**src/rtl/alu_secuencial_ctrl_pkg.sv**
```systemverilog
// Shared definitions for the sequential ALU controller: nibble width, opcodes,
// FSM states and the shift-add multiply iteration count.
package alu_secuencial_ctrl_pkg;

   localparam int W         = 4;
   localparam int MUL_ITERS = 4;

   typedef enum logic [1:0] {
      OP_ADD = 2'b00,
      OP_SUB = 2'b01,
      OP_MUL = 2'b10,
      OP_RSV = 2'b11
   } op_e;

   typedef enum logic [2:0] {
      S_IDLE = 3'd0,
      S_LOW  = 3'd1,
      S_HIGH = 3'd2,
      S_MUL  = 3'd3,
      S_DONE = 3'd4
   } state_e;

endpackage

```
**src/rtl/alu_secuencial_ctrl_sumador.sv**
```systemverilog
// Combinational W-bit adder/subtractor shared by every operation of the controller.
// modo=0: R = A + B + cin_bin, cout_bout = carry; modo=1: R = A - B - cin_bin, cout_bout = borrow.
module sumador_restador_4b #(
   parameter int W = 4
) (
   input  logic [W-1:0] A,
   input  logic [W-1:0] B,
   input  logic         modo,
   input  logic         cin_bin,
   output logic [W-1:0] R,
   output logic         cout_bout
);

   logic [W:0] ext;

   // One extra bit captures the carry, or the wrapped sign bit that signals a borrow.
   always_comb begin
      ext = '0;
      if (!modo) begin
         ext = {1'b0, A} + {1'b0, B} + {{W{1'b0}}, cin_bin};
      end else begin
         ext = {1'b0, A} - {1'b0, B} - {{W{1'b0}}, cin_bin};
      end
   end

   assign R         = ext[W-1:0];
   assign cout_bout = ext[W];

endmodule

```
**src/rtl/alu_secuencial_ctrl.sv**
```systemverilog
// Multi-cycle controller that time-shares one nibble adder/subtractor to perform
// 8-bit ADD/SUB (two nibble passes) and 4x4 unsigned MUL (four shift-add steps).
module alu_secuencial_ctrl
   import alu_secuencial_ctrl_pkg::*;
(
   input  logic           clk,
   input  logic           rst_n,
   input  logic           start,
   input  logic [1:0]     op,
   input  logic [2*W-1:0] a,
   input  logic [2*W-1:0] b,
   output logic           busy,
   output logic           done,
   output logic [2*W-1:0] resultado,
   output logic           flag,
   output logic           error
);

   state_e         state_q;
   op_e            op_q;
   logic [2*W-1:0] a_q, b_q, res_q;
   logic [W-1:0]   hi_q, lo_q;
   logic           carry_q, busy_q, done_q, flag_q, error_q;
   logic [1:0]     cnt_q;

   logic [W-1:0]   u_a, u_b, u_r;
   logic           u_modo, u_cin, u_cout;
   logic [W-1:0]   mul_ph_d, mul_pl_d;

   sumador_restador_4b #(.W(W)) u_sumres (
      .A         (u_a),
      .B         (u_b),
      .modo      (u_modo),
      .cin_bin   (u_cin),
      .R         (u_r),
      .cout_bout (u_cout)
   );

   // In MUL, hi_q/lo_q act as the partial product P_H/P_L; adding zero when
   // P_L[0]=0 keeps a single datapath for both branches of the iteration.
   always_comb begin
      u_a    = '0;
      u_b    = '0;
      u_modo = 1'b0;
      u_cin  = 1'b0;
      case (state_q)
         S_LOW: begin
            u_a    = a_q[W-1:0];
            u_b    = b_q[W-1:0];
            u_modo = (op_q == OP_SUB);
         end
         S_HIGH: begin
            u_a    = a_q[2*W-1:W];
            u_b    = b_q[2*W-1:W];
            u_modo = (op_q == OP_SUB);
            u_cin  = carry_q;
         end
         S_MUL: begin
            u_a = hi_q;
            u_b = lo_q[0] ? a_q[W-1:0] : '0;
         end
         default: ;
      endcase
   end

   assign mul_ph_d = {u_cout, u_r[W-1:1]};
   assign mul_pl_d = {u_r[0], lo_q[W-1:1]};

   always_ff @(posedge clk or negedge rst_n) begin
      if (!rst_n) begin
         state_q <= S_IDLE;
         op_q    <= OP_ADD;
         a_q     <= '0;
         b_q     <= '0;
         res_q   <= '0;
         hi_q    <= '0;
         lo_q    <= '0;
         carry_q <= 1'b0;
         cnt_q   <= '0;
         busy_q  <= 1'b0;
         done_q  <= 1'b0;
         flag_q  <= 1'b0;
         error_q <= 1'b0;
      end else begin
         done_q <= 1'b0;
         case (state_q)
            S_IDLE: begin
               if (start) begin
                  op_q    <= op_e'(op);
                  a_q     <= a;
                  b_q     <= b;
                  error_q <= 1'b0;
                  hi_q    <= '0;
                  lo_q    <= b[W-1:0];
                  carry_q <= 1'b0;
                  cnt_q   <= '0;
                  case (op_e'(op))
                     OP_ADD, OP_SUB: begin
                        state_q <= S_LOW;
                        busy_q  <= 1'b1;
                     end
                     OP_MUL: begin
                        state_q <= S_MUL;
                        busy_q  <= 1'b1;
                     end
                     default: begin
                        state_q <= S_DONE;
                        done_q  <= 1'b1;
                        res_q   <= '0;
                        flag_q  <= 1'b0;
                        error_q <= 1'b1;
                     end
                  endcase
               end
            end
            S_LOW: begin
               lo_q    <= u_r;
               carry_q <= u_cout;
               state_q <= S_HIGH;
            end
            S_HIGH: begin
               res_q   <= {u_r, lo_q};
               flag_q  <= u_cout;
               done_q  <= 1'b1;
               busy_q  <= 1'b0;
               state_q <= S_DONE;
            end
            S_MUL: begin
               hi_q  <= mul_ph_d;
               lo_q  <= mul_pl_d;
               cnt_q <= cnt_q + 2'd1;
               if (cnt_q == 2'(MUL_ITERS - 1)) begin
                  res_q   <= {mul_ph_d, mul_pl_d};
                  flag_q  <= 1'b0;
                  done_q  <= 1'b1;
                  busy_q  <= 1'b0;
                  state_q <= S_DONE;
               end
            end
            S_DONE:  state_q <= S_IDLE;
            default: state_q <= S_IDLE;
         endcase
      end
   end

   assign busy      = busy_q;
   assign done      = done_q;
   assign resultado = res_q;
   assign flag      = flag_q;
   assign error     = error_q;

endmodule
```
**config.mk**
```make
export PLATFORM = asap7
export DESIGN_NAME = alu_secuencial_ctrl
export DESIGN_NICKNAME = d
export VERILOG_FILES = /design/src/rtl/alu_secuencial_ctrl_pkg.sv /design/src/rtl/alu_secuencial_ctrl_sumador.sv /design/src/rtl/alu_secuencial_ctrl.sv
export SDC_FILE = /design/constraint.sdc
export NUM_CORES = 1
export LEC_CHECK = 0
export ABC_AREA = 1
export BUFFER_PORTS_ARGS = -buffer_cell BUFx2_ASAP7_75t_R
export CAP_MARGIN = 25
export CORE_UTILIZATION = 64
export CORNER = TC
export DETAILED_ROUTE_END_ITERATION = 10
export GPL_TIMING_DRIVEN = 0
export HOLD_SLACK_MARGIN = 8.0
export PLACE_DENSITY_LB_ADDON = 0.05
export RECOVER_POWER = 50
export SYNTH_ARGS = -nofsm -noshare
export SYNTH_HDL_FRONTEND = slang
export SYNTH_SLANG_ARGS = --single-unit
```
**constraint.sdc**
```tcl
# times in ps, capacitances in fF
create_clock -name clk -period 1450 [get_ports clk]
set_clock_uncertainty 20 [all_clocks]
set_input_delay 217.5 -clock clk [delete_from_list [all_inputs] [get_ports clk]]
set_output_delay 217.5 -clock clk [all_outputs]
set_load 5 [all_outputs]
```
Word level (Yosys, flattened, before mapping)
Index checks and enable logic that the tools add are counted.

Bits in registers: 44. Bits of input ports: 21. Output and inout bits: 12. Logic and storage cells: 78.

Add/sub/neg operators: 5. Equal/unequal tests: 11. Mux-type cells: 33. Reductions and logical operators: 16.

Operator list (number): 4-bit one-hot mux with 3 select lines (3); 8-bit two-way mux (3); 8-bit one-hot mux with 3 select lines (1); 4-bit two-way mux (3); 3-bit one-hot mux with 4 select lines (1); 1-bit two-way mux (11); 2-bit AND reduction (5); 1-bit one-hot mux with 3 select lines (3); 2-bit inequality test, second input constant (4); 4-bit one-hot mux with 2 select lines (1); 4-bit AND reduction (2); 3-bit by 2-bit equality test with 1-bit output, second input constant (2); 3-bit two-way mux (2); 3-bit one-hot mux with 2 select lines (1); 3-bit nonzero test (2); 4-bit by 4-bit adder with 5-bit output (1); 5-bit by 1-bit adder with 5-bit output (1); 5-bit two-way mux (1); 4-bit by 4-bit subtractor with 5-bit output (1); 5-bit by 1-bit subtractor with 5-bit output (1); 2-bit by 1-bit equality test with 1-bit output, second input constant (2); 2-bit equality test, second input constant (2); 2-bit one-hot mux with 2 select lines (1); 2-bit nonzero test (2); 8 further kinds (9).

Logic depth before layout (Yosys ltp)
Gate-level depths: netlist of the first run.

Word-level depth: 7. Gate-level depth with buffers: 16. Gate-level depth less buffers: 15.

Cells and area by module
Synthesis of the first run repeated with hierarchy kept, for this count alone.

Cell total of the unflattened synthesis: 286. Area total of the unflattened synthesis: 39.541 um2.

By module, submodules not included: alu_secuencial_ctrl (instances 1, cells an instance 251, area an instance 35.765 um2, seq. area each 16.680 um2); sumador_restador_4b (instances 1, cells an instance 35, area an instance 3.776 um2, seq. area each 0.000 um2).

Worst setup path before layout of the first run
OpenSTA, ideal clock, no wires.

Path kind: register to register. From: reg state_q[1]. To: reg res_q[5], in the netlist resultado[5]. Setup time: 19.1 ps. Data arrival time: 451.1 ps. Required time: 1410.9 ps. Path slack: 959.9 ps. Cell stages (with the launch flop): 15. Path buffers: 1. Period minus slack after synthesis: 490.1 ps. Path through: DFFASRHQNx1 -> INVx3 -> NAND3x2 -> BUFx3 -> OR3x1 -> AND2x2 -> INVx1 -> FAx1 -> INVx1 -> FAx1 -> AND2x2 -> AO21x1 -> XOR2x2 -> AND2x2 -> AO21x1.

Cells in the longest elaborated chain, start to end: 7. Elaborated cells on any way between the ends: 21. Those cells by class: add/sub: 4; eq/ne: 6; mux: 7; reduce/logical: 4.

RTL lines: start: declaration (RTL line alu_secuencial_ctrl.sv:19) `state_e state_q;`; start signal: assignment (RTL line alu_secuencial_ctrl.sv:71) `state_q <= S_IDLE;`; start signal: assignment (RTL line alu_secuencial_ctrl.sv:99) `state_q <= S_LOW;`; start signal: assignment (RTL line alu_secuencial_ctrl.sv:103) `state_q <= S_MUL;`; 3-bit by 2-bit equality test with 1-bit output / 3-bit by 1-bit equality test with 1-bit output (equally long branches) (RTL line alu_secuencial_ctrl.sv:46, alu_secuencial_ctrl.sv:86); 4-bit one-hot mux with 3 select lines (RTL line alu_secuencial_ctrl.sv:46) `case (state_q)`; 4-bit by 4-bit adder with 5-bit output / 4-bit by 4-bit subtractor with 5-bit output (equally long branches) (RTL line alu_secuencial_ctrl_sumador.sv:20, alu_secuencial_ctrl_sumador.sv:22); 5-bit by 1-bit adder with 5-bit output / 5-bit by 1-bit subtractor with 5-bit output (equally long branches) (RTL line alu_secuencial_ctrl_sumador.sv:20, alu_secuencial_ctrl_sumador.sv:22); 5-bit two-way mux (RTL line alu_secuencial_ctrl_sumador.sv:19) `if (!modo) begin`; 8-bit two-way mux (RTL line alu_secuencial_ctrl.sv:132) `if (cnt_q == 2'(MUL_ITERS - 1)) begin`; 8-bit one-hot mux with 3 select lines (RTL line alu_secuencial_ctrl.sv:86) `case (state_q)`; end signal: assignment (RTL line alu_secuencial_ctrl.sv:122) `res_q <= {u_r, lo_q};`; end signal: assignment (RTL line alu_secuencial_ctrl.sv:133) `res_q <= {mul_ph_d, mul_pl_d};`; end: declaration (RTL line alu_secuencial_ctrl.sv:21) `logic [2*W-1:0] a_q, b_q, res_q;`.

Several ways; a longest one is shown, not always the timed one. The select of a mux whose other input is x is not followed. A chain may end at the register's enable or synchronous reset.

Final worst setup path of the first run
From: reg state_q[2]. To: reg lo_q[1].

Cells in the longest elaborated chain, start to end: 6. Elaborated cells on any way between the ends: 18. Those cells by class: add/sub: 4; eq/ne: 4; mux: 6; reduce/logical: 4.

RTL lines: 3-bit by 2-bit equality test with 1-bit output, or another cell as far along (RTL line alu_secuencial_ctrl.sv:46, alu_secuencial_ctrl.sv:86); 4-bit one-hot mux with 3 select lines (RTL line alu_secuencial_ctrl.sv:46); 4-bit by 4-bit adder with 5-bit output / 4-bit by 4-bit subtractor with 5-bit output (equally long branches) (RTL line alu_secuencial_ctrl_sumador.sv:20, alu_secuencial_ctrl_sumador.sv:22); 5-bit by 1-bit adder with 5-bit output / 5-bit by 1-bit subtractor with 5-bit output (equally long branches) (RTL line alu_secuencial_ctrl_sumador.sv:20, alu_secuencial_ctrl_sumador.sv:22); 5-bit two-way mux (RTL line alu_secuencial_ctrl_sumador.sv:19); 4-bit one-hot mux with 3 select lines (RTL line alu_secuencial_ctrl.sv:86); end signal: assignment (RTL line alu_secuencial_ctrl.sv:94) `lo_q <= b[W-1:0];`; end signal: assignment (RTL line alu_secuencial_ctrl.sv:117) `lo_q <= u_r;`; end signal: assignment (RTL line alu_secuencial_ctrl.sv:130) `lo_q <= mul_pl_d;`; end: declaration (RTL line alu_secuencial_ctrl.sv:22) `logic [W-1:0] hi_q, lo_q;`.

Several ways; a longest one is shown, not always the timed one.

==> results by group, run 1 <==
Detailed routing
  – WL final: 759 µm
  – First drt pass iteration count: 4
  – # DRC: 0
  – DR vias/cell: 6.333
  – ANT nets after route: 0
  – Initial DRC Count: 64
  – Via Count: 2,850
  – WL/cell: 1.687 µm

Worst setup path
  – Arr. time, crit path: 570 ps
  – CP top delay family: simple AND/OR/NAND/NOR gates
  – Startpoint of the worst register-to-register path: state_q[2]
  – Slowest Stage Delay on Critical Path: 95 ps
  – Max FO, Critical Path: 8
  – Worst reg2reg setup slack: 905 ps
  – CP Launch Type: flop
  – Critical Path RT: 1475 ps
  – Crit-path cells: NAND2x1 -> NOR2x2 -> INVx5 -> OA22x2 -> AND2x2 -> INVx1 -> FAx1 -> INVx1 -> FAx1 -> NOR2x1 -> AO21x1 -> AO221x1 -> OA21x2
  – Worst reg-to-reg path cell count: 13
  – CP endpoint kind: flop
  – Crit Path Class: flop to flop
  – Reg-to-reg critical path endpoint: lo_q[1]
  – CP max stage cell: DFFASRHQNx1
  – CP bufs+invs: 3

STA
  – Final WS setup: 905.3 ps
  – Max Transition Viols Final: 0
  – Min Tclk post-route: 544.7 ps
  – Final Cycle Share: 0.3756
  – Setup TNS: 0 ps
  – Peak Freq: 1.836 GHz
  – Final setup violation count: 0
  – Final hold vios: 0
  – Worst-Margin Slew: 201.2 ps
  – Slew headroom: 0.3712
  – RSZ-0062 raised after global routing: no

CTS
  – Worst-path clk slew: 41 ps
  – Clock root cell: BUFx2
  – TritonCTS clock tree: done
  – CTS Hold Bufs: 0
  – Sink Count: 44
  – Post-CTS resize count: 0
  – TritonCTS Buffers: 5
  – Skew-Pair Late Insertion Delay: 56 ps
  – Post-CTS setup buffers: 0
  – H-tree levels: 2
  – Longest Clk Path Bufs: 2

Flow run
  – Max_cap viols: 0

Synthesis
  – Synth area leader: DFFASRHQNx1
  – Top cell type's share of synthesized area: 0.3972
  – Mapped Cells: 310
  – Top post-synthesis cells by area: DFFASRHQNx1 40%, AO21x1 7.3%, NOR2x1 7.1%
  – Sequential fraction of the synthesis area: 0.3972
  – Avg Cell Area, Syn: 0.1355 µm²
  – Post-Syn Area: 41.99 µm²
  – Seq cells post-synth: 44
  – Synthesis Warnings: 1
  – Netlist cell types: 38

GRT
  – GRT Util Overall: 0.09937
  – Largest net degree at the start of global routing: 45
  – Vias in the first global route: 2,817
  – Grt total ovfl: 0
  – Global-route wire length before repair: 1289 µm

Pwr
  – PD cells: 4796 mW/mm²
  – Total power: 232.6 µW
  – VDD IR max: 1040 µV
  – Leakage power: 0.03290 µW

Placement
  – Post-place setup slack: 932.2 ps
  – Post-DP HPWL: 620.1 µm
  – Area after DPL: 47.90 µm²
  – Port buffer count: 32
  – GPL Wtd Cong: 0.5585

Floorplan
  – Core Footprint: 63.00 µm²
  – Row count: 29
  – Height of the chip: 10.10 µm
  – Num ports: 33
  – Die area: 102.0 µm²
  – Initial Util: 0.6665
  – Die X: 10.10 µm

Finish
  – Diodes inserted: 0
  – Fraction of layout cells with a size suffix above 1: 0.2423
  – Final nets: 417
  – Filler cell count in the final layout: 337
  – Fin area: 48.49 µm²
  – Syn-to-layout area delta: 15.49%

Hold path
  – Worst Hold Class: flop to flop
  – Worst Hold End: flag
  – Min-Delay Startpoint: flag
  – Hold Path Depth: 1

Run status
  – Status: finished clean
area by class of cell:
type	count	area (µm²)	area share
plain buffers	9	0.9477	0.01954
repair buffers	32	2.333	0.04811
clock inverters	1	0.08748	0.001804
inverters	61	3.033	0.06254
flip-flops and latches	44	16.68	0.3440
tie cells	44	1.925	0.03969
multi-input cells	195	21.23	0.4378
well taps	58	1.691	0.03488
clock buffers	6	0.5686	0.01173
cell usage in the layout (no fill, tap or decap), drive strengths merged, types with 2 or more instances in the layout:
| cell | n |
|---|---|
| OA21 | 5 |
| AOI21 | 13 |
| OAI22 | 2 |
| INV | 62 |
| AND3 | 13 |
| AO221 | 4 |
| BUF | 47 |
| NOR2 | 39 |
| OAI21 | 9 |
| DFFASRHQN | 44 |
| AO21 | 36 |
| AOI22 | 2 |
| NOR3 | 7 |
| NAND2 | 30 |
| FA | 4 |
| NAND3 | 5 |
| AND2 | 12 |
| AO32 | 5 |
| OR3 | 4 |
| TIEHI | 44 |
sequential cells by signal, indices dropped and copies added, names as in the netlist:
register,count
error,1
flag,1
a_q,8
cnt_q,2
resultado,8
done,1
carry_q,1
hi_q,4
op_q,2
busy,1
lo_q,4
b_q,8
state_q,3
worst max path at each step:
stage,startpoint,to,slack [ps],cells after the start
after detailed placement,state_q[1],resultado[5],932,14
after global placement,state_q[1],resultado[5],937,14
final,state_q[2],lo_q[1],905,13
after floorplan,state_q[1],resultado[5],960,14
after global routing,state_q[2],resultado[5],886,14
after CTS,state_q[1],resultado[5],925,14
cell families after synthesis:
family                     count (synthesis)  synth area share
buffers and inverters                     70           0.09479
DFF                                       44            0.3972
AOI/OAI and AO/OA                         79            0.2010
xor gates and xnor gates                   1          0.003819
adders and majority gates                  4           0.01944
other                                      1          0.001042
and+or+nand+nor                          111            0.2826
cells in the mapped netlist (all sizes together):
library cell / count
TIEHI: 1
XOR2: 1
NAND3: 5
OR2: 1
AND2: 12
BUF: 9
OR3: 4
OA22: 1
OAI21: 9
NOR3: 7
OA21: 5
NOR2: 39
OAI22: 2
AO221: 4
AOI22: 2
AND3: 13
AO32: 5
AO22: 1
NAND2: 30
FA: 4
INV: 61
AO21: 36
AOI211: 1
AOI21: 13
DFFASRHQN: 44
through the flow:
stage,cells,hold slack (ps),utilization
after floorplan,353,35.99,-
after global placement,443,38.46,0.7602
after detailed placement,443,39.06,0.7602
after CTS,450,36.76,0.7707
after global routing,450,38.99,0.7697
final,450,36.45,0.7697
routing by layer:
layer | wire length [µm] | up-vias | share of wire | track usage
M4 | 104 | 16 | 0.14 | 0.03041
M5 | 17 | 0 | 0.022 | 0.02156
M1 | - | 1097 | - | -
M6 | 0 | 0 | 0 | 0
M2 | 255 | 1551 | 0.34 | 0.2230
M7 | 0 | - | 0 | 0
M3 | 381 | 186 | 0.50 | 0.2085
worst register-to-register path, stage delays in order, from the launching register on:
cell         delay (ps)
DFFASRHQNx1          95
NAND2x1              71
NOR2x2               44
INVx5                21
OA22x2               27
AND2x2               28
INVx1                15
FAx1                 34
INVx1                33
FAx1                 57
NOR2x1               17
AO21x1               24
AO221x1              27
OA21x2               22
power by group:
group	total [µW]	internal, µW	switching [µW]
registers	67.3	55.9	11.4
logic	147	55.4	91.4
clock network	18.5	6.76	11.7
total	233	118	115
(Power assumes the default switching activity.)
==> inputs of run 2 (changes only) <==
--- a/config.mk
+++ b/config.mk
@@ -8,7 +8,7 @@
 export ABC_AREA = 1
 export BUFFER_PORTS_ARGS = -buffer_cell BUFx2_ASAP7_75t_R
 export CAP_MARGIN = 25
-export CORE_UTILIZATION = 64
+export CORE_UTILIZATION = 54
 export CORNER = TC
 export DETAILED_ROUTE_END_ITERATION = 10
 export GPL_TIMING_DRIVEN = 0
==> constraint.sdc (replaced) <==
# times in ps, capacitances in fF
create_clock -name clk -period 460 [get_ports clk]
set_clock_uncertainty 20 [all_clocks]
set_input_delay 69 -clock clk [delete_from_list [all_inputs] [get_ports clk]]
set_output_delay 69 -clock clk [all_outputs]
set_load 5 [all_outputs]
==> results by group, run 2 (same netlist as run 1, synthesis figures left out) <==
CTS
  – Longest Clk Path Bufs: 2
  – TritonCTS Buffers: 5
  – TritonCTS clock tree: done
  – Skew-Pair Late Insertion Delay: 56 ps
  – Sink Count: 44
  – Worst-path clk slew: 39 ps
  – Clock root cell: BUFx2
  – H-tree levels: 2

Worst setup path
  – CP endpoint kind: flop
  – Max FO, Critical Path: 6
  – Crit Path Class: flop to flop
  – CP Launch Type: flop
  – Arr. time, crit path: 465 ps
  – Critical Path RT: 480 ps

STA
  – Peak Freq: 2.245 GHz
  – Final setup violation count: 0
  – Slew headroom: 0.3810
  – Final Cycle Share: 0.9681
  – Final hold vios: 0
  – Max Transition Viols Final: 0
  – RSZ-0062 raised after global routing: no
  – Worst-Margin Slew: 198.1 ps
  – Min Tclk post-route: 445.3 ps

Pwr
  – VDD IR max: 3677 µV
  – PD cells: 15,050 mW/mm²
  – Leakage power: 0.03641 µW

Run status
  – Status: finished clean

Finish
  – Area of the multi-input gates: 21.40 µm²
  – Filler cell count in the final layout: 415
  – Commonest non-fill, non-tap cell in the layout: BUFx2
  – Most frequent cells in the layout: 50 x BUFx2, 49 x INVx1, 44 x DFFASRHQNx1, 44 x TIEHIx1, 35 x AO21x1
  – Final nets: 440
  – Diodes inserted: 0
  – FF+latch area: 16.68 µm²
  – Fin area: 50.81 µm²
  – Syn-to-layout area delta: 21.01%
  – Fraction of layout cells with a size suffix above 1: 0.2916
  – Final core occ: 0.6723

Detailed routing
  – Routed length on M4: 89 µm
  – Initial DRC Count: 73
  – Via Count: 2,926
  – M2 wire length: 294 µm
  – M3 WL: 400 µm
  – # DRC: 0
  – WL/cell: 1.672 µm
  – First drt pass iteration count: 4
  – ANT nets after route: 0
  – WL final: 801 µm
  – DR vias/cell: 6.109

Placement
  – Port buffer count: 32
  – Area after DPL: 48.29 µm²
  – Post-DP HPWL: 632.8 µm
  – GPL Wtd Cong: 0.5723

GRT
  – Grt total ovfl: 0
  – Vias in the first global route: 2,750
  – Global-route wire length before repair: 1313 µm
  – Largest net degree at the start of global routing: 45
  – GRT Util Overall: 0.09051

Floorplan
  – Die area: 117.0 µm²
  – Initial Util: 0.5555
  – Core Footprint: 75.58 µm²
  – Row count: 32
  – Num ports: 33
  – Die X: 10.82 µm
  – Height of the chip: 10.82 µm

Hold path
  – Worst Hold Class: input pin to flop

Flow run
  – Max_cap viols: 0
-- run 2: metal layers --
metal | vias up | track usage | share of wire
M5 | 0 | 0.01926 | 0.021
M7 | - | 0 | 0
M3 | 166 | 0.1842 | 0.50
M2 | 1602 | 0.2087 | 0.37
M4 | 15 | 0.02816 | 0.11
M1 | 1143 | - | -
M6 | 0 | 0 | 0
-- run 2: critical path: stages, from the launching register on --
cell	delay [ps]
DFFASRHQNx1	67
BUFx12	33
INVx4	13
NAND3x2	13
BUFx6f	20
OR3x1	28
AND2x4	22
INVx2	13
FAx1	24
INVx1	24
FAx1	20
AND2x2	26
AO21x1	22
XOR2x2	39
AND2x2	24
AO21x1	18
-- run 2: power breakdown --
part	switching, µW	total [µW]	internal [µW]
logic	300	498	198
registers	31.9	208	176
clock network	37.0	58.3	21.3
total	369	765	396
-- run 2: final cells by class --
class / instances / area share
repair buffers: 56 / 0.08608
inverters: 61 / 0.06055
tie cells: 44 / 0.03788
flip-flops and latches: 44 / 0.3283
multi-input cells: 195 / 0.4212
clock inverters: 1 / 0.001722
plain buffers: 8 / 0.01636
clock buffers: 6 / 0.01119
well taps: 64 / 0.03673
-- run 2: path summary, 6_finish.rpt --
check | from | end | slack, ps | cells past startpoint
setup / recovery | state_q[0] | resultado[5] | 15 | 15
hold / removal | op[1] | op_q[1] | 11 | 2
setup reg to reg | state_q[0] | resultado[5] | 15 | 15
hold reg to reg | flag | flag | 37 | 1
max in group asynchronous | rst_n | a_q[7] | 351 | 1
min in group asynchronous | rst_n | resultado[1] | 22 | 1
-- run 2: timing repair --
action / 4_1_cts / 5_1_grt
setup buffers: 13 / 3
endpoints found under the hold margin: 6 / 2
endpoints found under the setup margin: 13 / 6
gates resized for setup: 0 / 1
hold buffers: 6 / 2
pin swaps: 7 / 3
-- run 2: through the flow --
step / setup slack (ps) / cells / total power, µW / hold slack [ps] / TNS, ps
6_report: 14.66 / 479 / 764.6 / 11.20 / 0
3_3_place_gp: -45.81 / 449 / 678.7 / 38.55 / -346.4
2_1_floorplan: -11.72 / 353 / 618.2 / 27.84 / -46.02
5_1_grt: 0.9551 / 479 / 794.8 / 8.460 / 0
4_1_cts: 2.653 / 474 / 758.1 / 10.00 / 0
3_5_place_dp: -50.67 / 449 / 684.2 / 40.25 / -387.8
